===== src/rtl/cpu_mdu_arbiter_if.sv =====
// Bundle between the two CPU requesters, the arbiter and the shared MDU.
// The arbiter connects through the slave modport. The requester/MDU side connects through the master modport.
interface cpu_mdu_arbiter_if #(
    parameter int XLEN = 32
);
    logic [1:0]      req_valid;
    logic [1:0]      req_ready;
    logic [2:0]      req_op0;
    logic [2:0]      req_op1;
    logic [XLEN-1:0] req_a0;
    logic [XLEN-1:0] req_b0;
    logic [XLEN-1:0] req_a1;
    logic [XLEN-1:0] req_b1;
    logic [1:0]      rsp_valid;
    logic [1:0]      rsp_ready;
    logic [XLEN-1:0] rsp_result;
    logic            rsp_err;
    logic [XLEN-1:0] mdu_operand_a;
    logic [XLEN-1:0] mdu_operand_b;
    logic [2:0]      mdu_control;
    logic            mdu_start;
    logic [XLEN-1:0] mdu_result;
    logic            mdu_ready;

    modport slave (
        input  req_valid, req_op0, req_op1, req_a0, req_b0, req_a1, req_b1,
        input  rsp_ready, mdu_result, mdu_ready,
        output req_ready, rsp_valid, rsp_result, rsp_err,
        output mdu_operand_a, mdu_operand_b, mdu_control, mdu_start
    );

    modport master (
        output req_valid, req_op0, req_op1, req_a0, req_b0, req_a1, req_b1,
        output rsp_ready, mdu_result, mdu_ready,
        input  req_ready, rsp_valid, rsp_result, rsp_err,
        input  mdu_operand_a, mdu_operand_b, mdu_control, mdu_start
    );
endinterface


===== src/rtl/cpu_mdu_arbiter.sv =====
// Two-requester arbiter for a shared multiply/divide unit.
// The arbiter grants one request at a time, alternating when both requesters are pending.
// It issues a single start pulse to the MDU and then waits, bounded by TIMEOUT cycles.
// It returns the result, or a timeout abort, to the granted requester only.
module cpu_mdu_arbiter #(
    parameter int XLEN    = 32,
    parameter int TIMEOUT = 255
) (
    input  logic                 clk,
    input  logic                 reset_n,
    cpu_mdu_arbiter_if.slave     bus,
    output logic                 busy
);

    typedef enum logic [1:0] {
        IDLE,
        ISSUE,
        WAIT,
        RESP
    } stateType;

    localparam logic [7:0] TimeoutLast = 8'(TIMEOUT - 1);

    stateType        r_state;
    stateType        w_nextState;
    logic            r_lastGrant;
    logic            r_grant;
    logic [2:0]      r_op;
    logic [XLEN-1:0] r_a;
    logic [XLEN-1:0] r_b;
    logic [XLEN-1:0] r_result;
    logic            r_err;
    logic [7:0]      r_count;

    logic            w_anyValid;
    logic            w_grantSel;
    logic            w_timeoutHit;
    logic [1:0]      w_reqReady;
    logic [1:0]      w_rspValid;
    logic            w_mduStart;

    assign w_anyValid   = |bus.req_valid;
    assign w_grantSel   = (bus.req_valid == 2'b11) ? ~r_lastGrant : bus.req_valid[1];
    assign w_timeoutHit = (r_count == TimeoutLast);

    // State register; reset abandons any op in flight without a response
    always_ff @(posedge clk or negedge reset_n) begin
        if (!reset_n) begin
            r_state <= IDLE;
        end else begin
            r_state <= w_nextState;
        end
    end

    // Next-state and handshake strobes; req_ready is gated by reset_n so nothing is offered while reset is held
    always_comb begin
        w_nextState = r_state;
        w_reqReady  = 2'b00;
        w_rspValid  = 2'b00;
        w_mduStart  = 1'b0;
        case (r_state)
            IDLE: begin
                if (w_anyValid && reset_n) begin
                    w_reqReady[w_grantSel] = 1'b1;
                    w_nextState            = ISSUE;
                end
            end
            ISSUE: begin
                w_mduStart  = 1'b1;
                w_nextState = WAIT;
            end
            WAIT: begin
                if (bus.mdu_ready || w_timeoutHit) begin
                    w_nextState = RESP;
                end
            end
            RESP: begin
                w_rspValid[r_grant] = 1'b1;
                if (bus.rsp_ready[r_grant]) begin
                    w_nextState = IDLE;
                end
            end
            default: begin
                w_nextState = IDLE;
            end
        endcase
    end

    // Datapath registers: request latch, wait counter, result/error capture and fairness pointer
    always_ff @(posedge clk or negedge reset_n) begin
        if (!reset_n) begin
            r_lastGrant <= 1'b1;
            r_grant     <= 1'b0;
            r_op        <= '0;
            r_a         <= '0;
            r_b         <= '0;
            r_result    <= '0;
            r_err       <= 1'b0;
            r_count     <= '0;
        end else begin
            case (r_state)
                IDLE: begin
                    if (w_anyValid) begin
                        r_grant <= w_grantSel;
                        r_op    <= w_grantSel ? bus.req_op1 : bus.req_op0;
                        r_a     <= w_grantSel ? bus.req_a1  : bus.req_a0;
                        r_b     <= w_grantSel ? bus.req_b1  : bus.req_b0;
                    end
                end
                ISSUE: begin
                    r_count <= '0;
                end
                WAIT: begin
                    if (bus.mdu_ready) begin
                        r_result <= bus.mdu_result;
                        r_err    <= 1'b0;
                    end else if (w_timeoutHit) begin
                        r_result <= '0;
                        r_err    <= 1'b1;
                    end else begin
                        r_count <= r_count + 8'd1;
                    end
                end
                RESP: begin
                    if (bus.rsp_ready[r_grant]) begin
                        r_lastGrant <= r_grant;
                    end
                end
                default: begin
                    r_count <= '0;
                end
            endcase
        end
    end

    assign bus.req_ready     = w_reqReady;
    assign bus.rsp_valid     = w_rspValid;
    assign bus.rsp_result    = r_result;
    assign bus.rsp_err       = r_err;
    assign bus.mdu_operand_a = r_a;
    assign bus.mdu_operand_b = r_b;
    assign bus.mdu_control   = r_op;
    assign bus.mdu_start     = w_mduStart;
    assign busy              = (r_state != IDLE);

endmodule


===== src/flat_wrapper.sv =====
// flat-port wrapper written by rule: the top's interface ports become plain ports
module cpu_mdu_arbiter_flat 
#(
    parameter int XLEN    = 32,
    parameter int TIMEOUT = 255
)
  (clk, reset_n, busy, bus_req_valid, bus_req_op0, bus_req_op1, bus_req_a0, bus_req_b0, bus_req_a1, bus_req_b1, bus_rsp_ready, bus_mdu_result, bus_mdu_ready, bus_req_ready, bus_rsp_valid, bus_rsp_result, bus_rsp_err, bus_mdu_operand_a, bus_mdu_operand_b, bus_mdu_control, bus_mdu_start);
  cpu_mdu_arbiter_if #(.XLEN(XLEN)) bus_i ();
  input  logic clk;
  input  logic reset_n;
  output logic busy;
  input wire logic [$bits(bus_i.req_valid)-1:0] bus_req_valid;
  input wire logic [$bits(bus_i.req_op0)-1:0] bus_req_op0;
  input wire logic [$bits(bus_i.req_op1)-1:0] bus_req_op1;
  input wire logic [$bits(bus_i.req_a0)-1:0] bus_req_a0;
  input wire logic [$bits(bus_i.req_b0)-1:0] bus_req_b0;
  input wire logic [$bits(bus_i.req_a1)-1:0] bus_req_a1;
  input wire logic [$bits(bus_i.req_b1)-1:0] bus_req_b1;
  input wire logic [$bits(bus_i.rsp_ready)-1:0] bus_rsp_ready;
  input wire logic [$bits(bus_i.mdu_result)-1:0] bus_mdu_result;
  input wire logic [$bits(bus_i.mdu_ready)-1:0] bus_mdu_ready;
  output wire logic [$bits(bus_i.req_ready)-1:0] bus_req_ready;
  output wire logic [$bits(bus_i.rsp_valid)-1:0] bus_rsp_valid;
  output wire logic [$bits(bus_i.rsp_result)-1:0] bus_rsp_result;
  output wire logic [$bits(bus_i.rsp_err)-1:0] bus_rsp_err;
  output wire logic [$bits(bus_i.mdu_operand_a)-1:0] bus_mdu_operand_a;
  output wire logic [$bits(bus_i.mdu_operand_b)-1:0] bus_mdu_operand_b;
  output wire logic [$bits(bus_i.mdu_control)-1:0] bus_mdu_control;
  output wire logic [$bits(bus_i.mdu_start)-1:0] bus_mdu_start;
  assign bus_i.req_valid = bus_req_valid;
  assign bus_i.req_op0 = bus_req_op0;
  assign bus_i.req_op1 = bus_req_op1;
  assign bus_i.req_a0 = bus_req_a0;
  assign bus_i.req_b0 = bus_req_b0;
  assign bus_i.req_a1 = bus_req_a1;
  assign bus_i.req_b1 = bus_req_b1;
  assign bus_i.rsp_ready = bus_rsp_ready;
  assign bus_i.mdu_result = bus_mdu_result;
  assign bus_i.mdu_ready = bus_mdu_ready;
  assign bus_req_ready = bus_i.req_ready;
  assign bus_rsp_valid = bus_i.rsp_valid;
  assign bus_rsp_result = bus_i.rsp_result;
  assign bus_rsp_err = bus_i.rsp_err;
  assign bus_mdu_operand_a = bus_i.mdu_operand_a;
  assign bus_mdu_operand_b = bus_i.mdu_operand_b;
  assign bus_mdu_control = bus_i.mdu_control;
  assign bus_mdu_start = bus_i.mdu_start;
  cpu_mdu_arbiter #(.XLEN(XLEN), .TIMEOUT(TIMEOUT)) u_core (.clk(clk), .reset_n(reset_n), .bus(bus_i), .busy(busy));
endmodule

===== config.mk =====
export PLATFORM = ihp-sg13g2
export DESIGN_NAME = cpu_mdu_arbiter_flat
export DESIGN_NICKNAME = d
export VERILOG_FILES = /design/src/rtl/cpu_mdu_arbiter_if.sv /design/src/rtl/cpu_mdu_arbiter.sv /design/src/flat_wrapper.sv
export SDC_FILE = /design/constraint.sdc
export NUM_CORES = 1
export LEC_CHECK = 0
export ABC_CLOCK_PERIOD_IN_PS = 1500
export BUFFER_PORTS_ARGS = -buffer_cell sg13g2_buf_2
export CORE_UTILIZATION = 48
export CTS_CLUSTER_DIAMETER = 30
export DETAILED_ROUTE_END_ITERATION = 16
export PLACE_DENSITY = 0.82
export SYNTH_ARGS = -nofsm -noshare
export SYNTH_HDL_FRONTEND = slang
export SYNTH_SLANG_ARGS = --single-unit
export TNS_END_PERCENT = 50

===== constraint.sdc =====
create_clock -name clk -period 1.5 [get_ports clk]
set_clock_uncertainty 0.2 [all_clocks]
set_input_delay 0.3 -clock clk [delete_from_list [all_inputs] [get_ports clk]]
set_output_delay 0.3 -clock clk [all_outputs]
set_load 0.1 [all_outputs]

==> results of run 1 <==
-- sequential cells by signal (all words and copies together) (netlist names) --
name	cells
u_core.bus.rsp_err	1
u_core.bus.mdu_control	3
u_core.bus.rsp_result	32
u_core.bus.mdu_operand_b	32
u_core.r_state	2
u_core.r_count	8
u_core.bus.mdu_operand_a	32
u_core.r_lastGrant	1
u_core.r_grant	1
-- worst max-delay path: stages (launching register included) --
cell	delay [ns]
dfrbpq_2	0.18
o21ai_1	0.15
buf_8	0.12
nand3_1	0.09
nor2_2	0.12
buf_16	0.12
-- area by class of cell --
class	count	area, µm²
inverters	43	252.2
repair buffers	376	3808
multi-input cells	268	3707
flip-flops and latches	112	5490
clock buffers	17	749.3
fillers	824	5998
-- stage by stage --
step | setup WS, ns | utilization (%) | std cells | area, µm² | total power, W
final | -0.06874 | 70.02 | 816 | 14010 | 0.01704
after global routing | -0.1195 | 70.02 | 816 | 14010 | 0.01757
after detailed placement | -0.08885 | 63.42 | 764 | 12690 | 0.01453
after floorplan | -0.04901 | - | 450 | 9932 | 0.01287
after global placement | -0.04023 | 63.35 | 762 | 12670 | 0.01439
after CTS | -0.08972 | 69.98 | 816 | 14000 | 0.01705
-- cells in the mapped netlist --
cell	number
a21oi_1	7
a21oi_2	1
a221oi_1	1
and2_1	4
and4_1	2
and4_2	1
buf_16	2
buf_2	13
buf_4	2
buf_8	10
dfrbpq_1	112
inv_1	43
mux2_1	139
nand2_1	35
nand2b_1	3
nand2b_2	2
nand3_1	5
nand3b_1	1
nand4_1	3
nor2_1	9
nor2_2	2
nor2b_2	2
nor3_1	4
nor4_2	1
o21ai_1	44
or3_1	1
or4_1	1
-- how the worst max path moves through the flow --
stage	from	endpoint	slack [ns]	cells past startpoint
floorplan	bus_req_valid[0]	bus_req_ready[1]	-0.05	5
global placement	bus_req_valid[0]	u_core.bus.mdu_operand_b[6]$_DFFE_PN0P_	-0.04	7
detailed placement	bus_req_valid[0]	u_core.bus.mdu_operand_b[8]$_DFFE_PN0P_	-0.09	7
CTS	u_core.r_lastGrant$_DFFE_PN1P_	bus_req_ready[0]	-0.09	5
global route	u_core.r_lastGrant$_DFFE_PN1P_	bus_req_ready[0]	-0.12	5
finish	u_core.r_lastGrant$_DFFE_PN1P_	bus_req_ready[0]	-0.07	5
-- power by group --
part           internal, W  switching [W]
registers          0.00596       0.000499
clock network      0.00160       0.000815
logic              0.00215        0.00602
total              0.00970        0.00733
-- layer usage --
layer	vias up	wire, µm	track usage [%]
Metal1	2360	-	-
Metal2	2165	13970	28.41
Metal3	136	10440	15.06
Metal4	0	1090	0.3832
Metal5	-	0	0
-- what timing repair did --
| action | in CTS | in global routing |
|---|---|---|
| hold buffers | 32 | 0 |
| hold endpoints to repair | 32 | 0 |
| setup buffers | 3 | 0 |
| setup endpoints to repair | 5 | 18 |
| resized for setup | 4 | 4 |
| pin swaps | 4 | 3 |
| gates cloned | 0 | 0 |
-- logic make-up (layout without fill, tap and decap cells) --
group                  after synthesis  in the layout  share of synthesized area [%]
AOI/OAI and AO/OA                   53             53                          4.972
buffers and inverters               70            436                          7.156
DFF                                112            112                          55.49
muxes                              139            139                          25.50
and+or+nand+nor                     76             76                          6.881
==> results.sh, run 1 <==
export IMPL_area_growth_pct=41.65
export IMPL_num_vias=4661
export IMPL_synth_top_cell_by_area="dfrbpq_1"
export IMPL_rr_startpoint="u_core.r_count[5]$_DFFE_PN0P_"
export IMPL_drtIter0Drc=274
export IMPL_synth_avg_cell_area_um2=21.97
export IMPL_clockBufferDepth=2
export IMPL_viasPerCell=5.712
export IMPL_final_common_cell="buf_2"
export IMPL_ys_seq_area_share_pct=55.49
export IMPL_core_area_um2=20010
export IMPL_ctsRootBufferMaster="buf_8"
export IMPL_route_detailed_drc=0
export IMPL_crit_fanout=2
export IMPL_placementRows=37
export IMPL_startpoint_type="flop"
export IMPL_power_density_nw_per_um2=1216
export IMPL_ff2ff_path_depth=5
export IMPL_ioPinCount=279
export IMPL_netlist_area_um2=9888
export IMPL_syn_num_nets=623
export IMPL_place_hpwl_um=19840
export IMPL_violations="fanout limit, setup timing"
export IMPL_p_leak_nw=516.0
export IMPL_setup_slack_ns=-0.06874
export IMPL_relSlewSlack_pct=90.16
export IMPL_whs_ns=0.03021
export IMPL_fin_nets=991
export IMPL_n_tap_cell=0
export IMPL_r2r_end="u_core.bus.rsp_result[11]$_DFFE_PN0P_"
export IMPL_yosys_warnings=1
export IMPL_wirelength_um=25500
export IMPL_grt_max_degree=17
export IMPL_post_route_min_period_ns=1.569
export IMPL_min_path_type="in -> async"
export IMPL_synthTopCellsByArea="dfrbpq_1 55%, mux2_1 26%, o21ai_1 4.0%"
export IMPL_die_x_um=178.5
export IMPL_r2r_slack_ns=0.10
export IMPL_setup_viol=2
export IMPL_grt_ovfl_total=0
export IMPL_end_kind="primary output"
export IMPL_outcome="finished with violations"
export IMPL_globalplace_congestion=0.6284
export IMPL_synth_cell_types=27
export IMPL_worstPathRequired_ns=1.00
export IMPL_tightest_slew_ns=0.2466
export IMPL_wl_per_cell_um=31.25
export IMPL_n_antenna_cell=0
export IMPL_dieArea_um2=31870
export IMPL_drive_gt1_share_pct=41.79
export IMPL_rsz0062_at_grt="yes"
export IMPL_htreeDepth=4
export IMPL_start_util_pct=49.43
export IMPL_tns_ns=-0.08207
export IMPL_cts_tree="done"
export IMPL_grt_pass1_vias=5004
export IMPL_clock_sinks=112
export IMPL_clk_pin_slew_ns=0.03
export IMPL_drv_slew=0
export IMPL_peakVddDrop_mv=10.16
export IMPL_port_buffers=278
export IMPL_fin_crit_sh_pct=104.6
export IMPL_crit_type="reg -> out"
export IMPL_ys_seq_elements=112
export IMPL_ant_nets=0
export IMPL_clock_fmax_mhz=637.5
export IMPL_layout_common_cells="292 x buf_2, 139 x mux2_1, 110 x dfrbpq_1"
export IMPL_finalHoldViolations=0
export IMPL_fp_dieH_um=178.5
export IMPL_drv_fanout=1
export IMPL_yosysTopAreaCellShare_pct=55.49
export IMPL_synthCells=450
export IMPL_grtUsageTotal_pct=10.60
export IMPL_cts_buffers=17
export IMPL_antenna_found_initial=0
export IMPL_drtPass1Iterations=5
export IMPL_clkLatencyLatePin_ns=0.29
export IMPL_grt_pass1_wl_um=37400
export IMPL_maxCapViolCount=0
export IMPL_critPathArrivalTime_ns=1.07
Note: power is estimated with default switching activity, not from simulation.
==> run 2: changes to the inputs <==
--- a/config.mk
+++ b/config.mk
@@ -7,10 +7,12 @@
 export LEC_CHECK = 0
 export ABC_CLOCK_PERIOD_IN_PS = 1500
 export BUFFER_PORTS_ARGS = -buffer_cell sg13g2_buf_2
-export CORE_UTILIZATION = 48
+export CELL_PAD_IN_SITES_DETAIL_PLACEMENT = 0
+export CELL_PAD_IN_SITES_GLOBAL_PLACEMENT = 2
+export CORE_UTILIZATION = 31
 export CTS_CLUSTER_DIAMETER = 30
 export DETAILED_ROUTE_END_ITERATION = 16
-export PLACE_DENSITY = 0.82
+export PLACE_DENSITY_LB_ADDON = 0.1
 export SYNTH_ARGS = -nofsm -noshare
 export SYNTH_HDL_FRONTEND = slang
 export SYNTH_SLANG_ARGS = --single-unit
==> run 2 against run 1 <==
  * The run still ends with fanout limit, setup timing unresolved
  * Via count is 4.4% lower
  * Utilization is 24 points lower
  * Largest cell class unchanged
  * Total power is 0.27% higher
  * Non-clock buffer count is 9 higher
  * Register-to-register slack hardly changed
  * Worst setup slack better by 0.042 ns
  * Die area is 43% higher
==> results.sh, run 2 (synthesized netlist as in run 1, its figures left out) <==
export IMPL_outcome="finished with violations"
export IMPL_violations="fanout limit, setup timing"
export IMPL_worstPathRequired_ns=1.00
export IMPL_finalHoldViolations=0
export IMPL_drv_slew=0
export IMPL_grt_ovfl_total=0
export IMPL_num_vias=4456
export IMPL_grt_max_degree=17
export IMPL_post_route_min_period_ns=1.527
export IMPL_setup_viol=2
export IMPL_final_cell_count_no_fill=825
export IMPL_p_leak_nw=1162
export IMPL_layout_common_cells="286 x buf_2, 139 x mux2_1, 111 x dfrbpq_1"
export IMPL_clock_fmax_mhz=655.0
export IMPL_drive_gt1_share_pct=42.18
export IMPL_total_power_w=0.01708
export IMPL_rsz0062_at_grt="yes"
export IMPL_busiest_layer="Metal2"
export IMPL_clock_sinks=112
export IMPL_use_metal2_pct=16.49
export IMPL_viasPerCell=5.401
export IMPL_wl_per_cell_um=30.98
export IMPL_setup_slack_ns=-0.02679
export IMPL_relSlewSlack_pct=90.36
export IMPL_ctsRootBufferMaster="buf_8"
export IMPL_critPathArrivalTime_ns=1.03
export IMPL_placementRows=46
export IMPL_fp_dieH_um=213.6
export IMPL_power_density_nw_per_um2=1199
export IMPL_design_area_um2=14250
export IMPL_htreeDepth=4
export IMPL_ant_nets=0
export IMPL_clockBufferDepth=2
export IMPL_fillCellCount=1815
export IMPL_port_buffers=278
export IMPL_globalplace_congestion=0.6188
export IMPL_ff2ff_path_depth=7
export IMPL_grt_use_metal4_pct=0
export IMPL_tns_ns=-0.05144
export IMPL_placed_cell_area_um2=12890
export IMPL_r2r_slack_ns=0.11
export IMPL_final_util_pct=46.03
export IMPL_dieArea_um2=45630
export IMPL_n_tap_cell=0
export IMPL_startpoint_type="flop"
export IMPL_grt_util_metal3_pct=13.40
export IMPL_clkLatencyLatePin_ns=0.30
export IMPL_place_hpwl_um=21490
export IMPL_drtPass1Iterations=4
export IMPL_ioPinCount=279
export IMPL_wirelength_um=25560
export IMPL_rr_startpoint="u_core.r_lastGrant$_DFFE_PN1P_"
export IMPL_dp_cells=772
export IMPL_grtUsageTotal_pct=7.415
export IMPL_end_kind="primary output"
export IMPL_antenna_found_initial=0
export IMPL_die_x_um=213.6
export IMPL_holdPathStages=3
export IMPL_cts_buffers=17
export IMPL_grt_pass1_vias=5069
export IMPL_drtIter0Drc=136
export IMPL_tightest_slew_ns=0.2417
export IMPL_crit_fanout=4
export IMPL_holdPathEnd="u_core.r_lastGrant$_DFFE_PN1P_"
export IMPL_cts_tree="done"
export IMPL_clk_pin_slew_ns=0.03
export IMPL_maxCapViolCount=0
export IMPL_fin_crit_sh_pct=101.8
export IMPL_n_antenna_cell=0
export IMPL_hold_start="bus_rsp_ready[0]"
export IMPL_crit_type="reg -> out"
export IMPL_peakVddDrop_mv=11.52
export IMPL_r2r_end="u_core.bus.mdu_operand_b[17]$_DFFE_PN0P_"
export IMPL_start_util_pct=31.93
export IMPL_route_detailed_drc=0
export IMPL_area_growth_pct=44.15
export IMPL_min_path_type="in -> reg"
export IMPL_fin_nets=1000
export IMPL_grt_pass1_wl_um=37120
export IMPL_core_area_um2=30960
export IMPL_final_common_cell="buf_2"
export IMPL_drv_fanout=1
==> run 2: cell types whose count changed in the layout (fill, tap and decap cells not counted), sizes merged <==
cell  change
buf       +9
==> run 2: timing repair <==
action / CTS / global route
pin swaps: 2 / 3
setup buffers: 3 / 1
setup endpoints to repair: 12 / 7
resized for setup: 7 / 7
hold endpoints to repair: 32 / 0
hold buffers: 32 / 0
==> run 2: report_power, final <==
| group | switching (W) | internal [W] | total [W] |
|---|---|---|---|
| Combinational | 0.00600 | 0.00225 | 0.00825 |
| Sequential | 0.000462 | 0.00596 | 0.00642 |
| Clock | 0.000819 | 0.00160 | 0.00242 |
==> run 2: cell type report <==
type / instances / area [µm²] / share of cell area [%]
Timing Repair Buffer: 385 / 4052 / 28.42
Clock buffer: 17 / 749.3 / 5.257
Inverter: 43 / 254.0 / 1.782
Multi-Input combinational cell: 268 / 3710 / 26.03
Sequential cell: 112 / 5489 / 38.51
==> run 2: how the worst max path moves through the flow <==
stage                                   startpoint                                       end  slack (ns)
floorplan                         bus_req_valid[0]                          bus_req_ready[1]       -0.05
global placement                  bus_req_valid[0]  u_core.bus.mdu_operand_a[10]$_DFFE_PN0P_        0.02
detailed placement                bus_req_valid[0]  u_core.bus.mdu_operand_b[17]$_DFFE_PN0P_       -0.29
CTS                 u_core.r_lastGrant$_DFFE_PN1P_                          bus_req_ready[1]       -0.08
global route        u_core.r_lastGrant$_DFFE_PN1P_                          bus_req_ready[0]       -0.13
finish              u_core.r_lastGrant$_DFFE_PN1P_                          bus_req_ready[1]       -0.03
==> run 2: layer usage <==
layer   share of wire [%]  wire length, µm  up-vias
Metal5              0.027                7        -
Metal4               0.41              106        2
Metal3                 50            12770       24
Metal2                 50            12680     2049
Metal1                  -                -     2381
==> run 2: critical path, stage by stage, from the launching register on <==
cell and delay, ns:
dfrbpq_2 0.19, o21ai_1 0.08, buf_2 0.12, buf_8 0.08
nor3_2 0.13, buf_16 0.13
==> run 2: metrics by stage <==
stage                     setup slack [ns]  hold slack, ns
after floorplan                   -0.04901         0.08109
after detailed placement           -0.2939         0.08009
final                             -0.02679         0.02195
after CTS                         -0.08194        0.004801
after global routing               -0.1315         0.02263
after global placement             0.02022         0.08203
==> run 3: changes to the inputs <==
--- a/config.mk
+++ b/config.mk
@@ -9,6 +9,7 @@
 export BUFFER_PORTS_ARGS = -buffer_cell sg13g2_buf_2
 export CELL_PAD_IN_SITES_DETAIL_PLACEMENT = 0
 export CELL_PAD_IN_SITES_GLOBAL_PLACEMENT = 2
+export CORE_MARGIN = 22
 export CORE_UTILIZATION = 31
 export CTS_CLUSTER_DIAMETER = 30
 export DETAILED_ROUTE_END_ITERATION = 16
==> run 3 against run 2 <==
  * The flow still finishes with violations (fanout limit, setup timing)
  * Worst setup slack got worse by 0.011 ns
  * Sequential share of layout area decreased by 0.056 points
  * Sequential cell count unchanged
  * Critical endpoint is now bus_req_ready[0]
  * Total power increased by 0.41%
  * Fmax decreased by 0.68%
==> results.sh, run 3 (synthesized netlist as in run 1, its figures left out) <==
export IMPL_outcome="finished with violations"
export IMPL_violations="fanout limit, setup timing"
export IMPL_drtIter0Drc=106
export IMPL_post_route_min_period_ns=1.537
export IMPL_cpLargestDelayFamily="simple AND/OR/NAND/NOR gates"
export IMPL_multi_input_area_um2=3712
export IMPL_grt_pass1_vias=5166
export IMPL_crit_chain="o21ai_1 > nand3_1 > nor2_2 > buf_16"
export IMPL_area_growth_pct=44.40
export IMPL_final_cell_count_no_fill=827
export IMPL_final_common_cell="buf_2"
export IMPL_fillCellCount=1895
export IMPL_n_tap_cell=0
export IMPL_placementRows=47
export IMPL_critPathArrivalTime_ns=1.04
export IMPL_p_comb_share_pct=48.4
export IMPL_maxCapViolCount=0
export IMPL_power_density_nw_per_um2=1201
export IMPL_drv_slew=0
export IMPL_grt_ovfl_total=0
export IMPL_wl_per_cell_um=32.16
export IMPL_num_vias=4403
export IMPL_start_util_pct=31.26
export IMPL_clock_fmax_mhz=650.5
export IMPL_pwr_share_seq_pct=37.4
export IMPL_grt_pass1_wl_um=38050
export IMPL_clkLatencyLatePin_ns=0.30
export IMPL_startpoint_type="flop"
export IMPL_end_kind="primary output"
export IMPL_relSlewSlack_pct=90.29
export IMPL_seq_area_um2=5490
export IMPL_clock_sinks=112
export IMPL_total_power_w=0.01715
export IMPL_viasPerCell=5.324
export IMPL_dieArea_um2=49550
export IMPL_layout_common_cells="283 x buf_2, 139 x mux2_1, 110 x dfrbpq_1"
export IMPL_design_area_um2=14280
export IMPL_drive_gt1_share_pct=41.11
export IMPL_place_hpwl_um=22420
export IMPL_placed_cell_area_um2=12900
export IMPL_cts_tree="done"
export IMPL_drv_fanout=1
export IMPL_dp_cells=770
export IMPL_route_detailed_drc=0
export IMPL_p_leak_nw=1199
export IMPL_ioPinCount=279
export IMPL_wirelength_um=26590
export IMPL_fin_nets=1002
export IMPL_pwr_share_clk_pct=14.1
export IMPL_cpMaxStageDelayCell="dfrbpq_2"
export IMPL_grt_max_degree=17
export IMPL_tightest_slew_ns=0.2436
export IMPL_rsz0062_at_grt="yes"
export IMPL_setup_viol=2
export IMPL_grtUsageTotal_pct=7.133
export IMPL_antenna_found_initial=0
export IMPL_min_path_type="in -> reg"
export IMPL_die_x_um=222.6
export IMPL_ant_nets=0
export IMPL_drtPass1Iterations=4
export IMPL_switching_share_pct=42.73
export IMPL_htreeDepth=4
export IMPL_setup_slack_ns=-0.03732
export IMPL_p_sw_w=0.007330
export IMPL_fin_crit_sh_pct=102.5
export IMPL_globalplace_congestion=0.6143
export IMPL_n_antenna_cell=0
export IMPL_clk_pin_slew_ns=0.03
export IMPL_intPower_w=0.009823
export IMPL_cts_buffers=17
export IMPL_ctsRootBufferMaster="buf_8"
export IMPL_worstPathRequired_ns=1.00
export IMPL_peakVddDrop_mv=10.11
export IMPL_pre_cts_slack_ns=-0.2900
export IMPL_finalHoldViolations=0
export IMPL_port_buffers=278
export IMPL_crit_type="reg -> out"
export IMPL_crit_fanout=5
export IMPL_cp_num_buf_inv=1
export IMPL_clockBufferDepth=2
export IMPL_cp_slowest_stage_delay_ns=0.19
export IMPL_tns_ns=-0.03736
export IMPL_fp_dieH_um=222.6
export IMPL_core_area_um2=31640
[run 3: changes by cell type in the layout (fill, tap and decap cells not counted), moves of 3 or more]
cell    delta
buf_1     +12
buf_8      -7
buf_2      -3
buf_16     +4
buf_4      -4
[run 3: worst paths after layout]
path	from	endpoint	slack (ns)	cells past startpoint
hold reg to reg	u_core.bus.rsp_result[22]$_DFFE_PN0P_	u_core.bus.rsp_result[22]$_DFFE_PN0P_	0.10	2
min in group asynchronous	reset_n	u_core.bus.mdu_operand_a[2]$_DFFE_PN0P_	0.17	2
setup reg to reg	u_core.r_lastGrant$_DFFE_PN1P_	u_core.bus.mdu_operand_b[14]$_DFFE_PN0P_	0.08	6
hold / removal	bus_rsp_ready[0]	u_core.r_lastGrant$_DFFE_PN1P_	0.03	3
setup / recovery	u_core.r_lastGrant$_DFFE_PN1P_	bus_req_ready[0]	-0.04	4
max in group asynchronous	reset_n	u_core.bus.mdu_operand_b[24]$_DFFE_PN0P_	0.51	4
[run 3: power groups by stage]
stage,Combinational (W),Clock [W],Sequential (W)
5_1_grt,0.00866,0.00258,0.00655
4_1_cts,0.00836,0.00249,0.00644
3_3_place_gp,0.00824,0,0.00645
6_report,0.00831,0.00242,0.00642
2_1_floorplan,0.00211,0,0.0108
3_5_place_dp,0.00828,0,0.00646
[run 3: tightest hold or removal path, cell delays in order]
cell	delay (ns)
buf_2	0.06
a21oi_1	0.07
o21ai_1	0.05
[run 3: cell type report]
cell class | count | share of cell area (%)
Clock buffer | 17 | 5.248
Inverter | 43 | 1.804
Multi-Input combinational cell | 268 | 26.00
Sequential cell | 112 | 38.45
Timing Repair Buffer | 387 | 28.50
[run 3: routing by layer]
metal | vias to the layer above | GRT usage [%] | wire [µm] | part of all wire [%]
Metal5 | - | 0 | 9 | 0.034
Metal4 | 2 | 0 | 130 | 0.49
Metal3 | 22 | 12.75 | 13520 | 51
Metal2 | 1995 | 16.10 | 12930 | 49
Metal1 | 2384 | - | - | -
[run 3: through the flow]
| step | util (%) | hold WS (ns) |
|---|---|---|
| floorplan | - | 0.08109 |
| global placement | 40.76 | 0.08724 |
| detailed placement | 40.78 | 0.08920 |
| CTS | 45.13 | 0.006345 |
| global route | 45.13 | 0.01970 |
| finish | 45.13 | 0.02536 |
[run 3: timing repair]
action,in CTS,in global routing
hold buffers,32,0
setup endpoints to repair,12,29
pin swaps,3,4
hold endpoints to repair,32,0
resized for setup,9,7
setup buffers,10,3
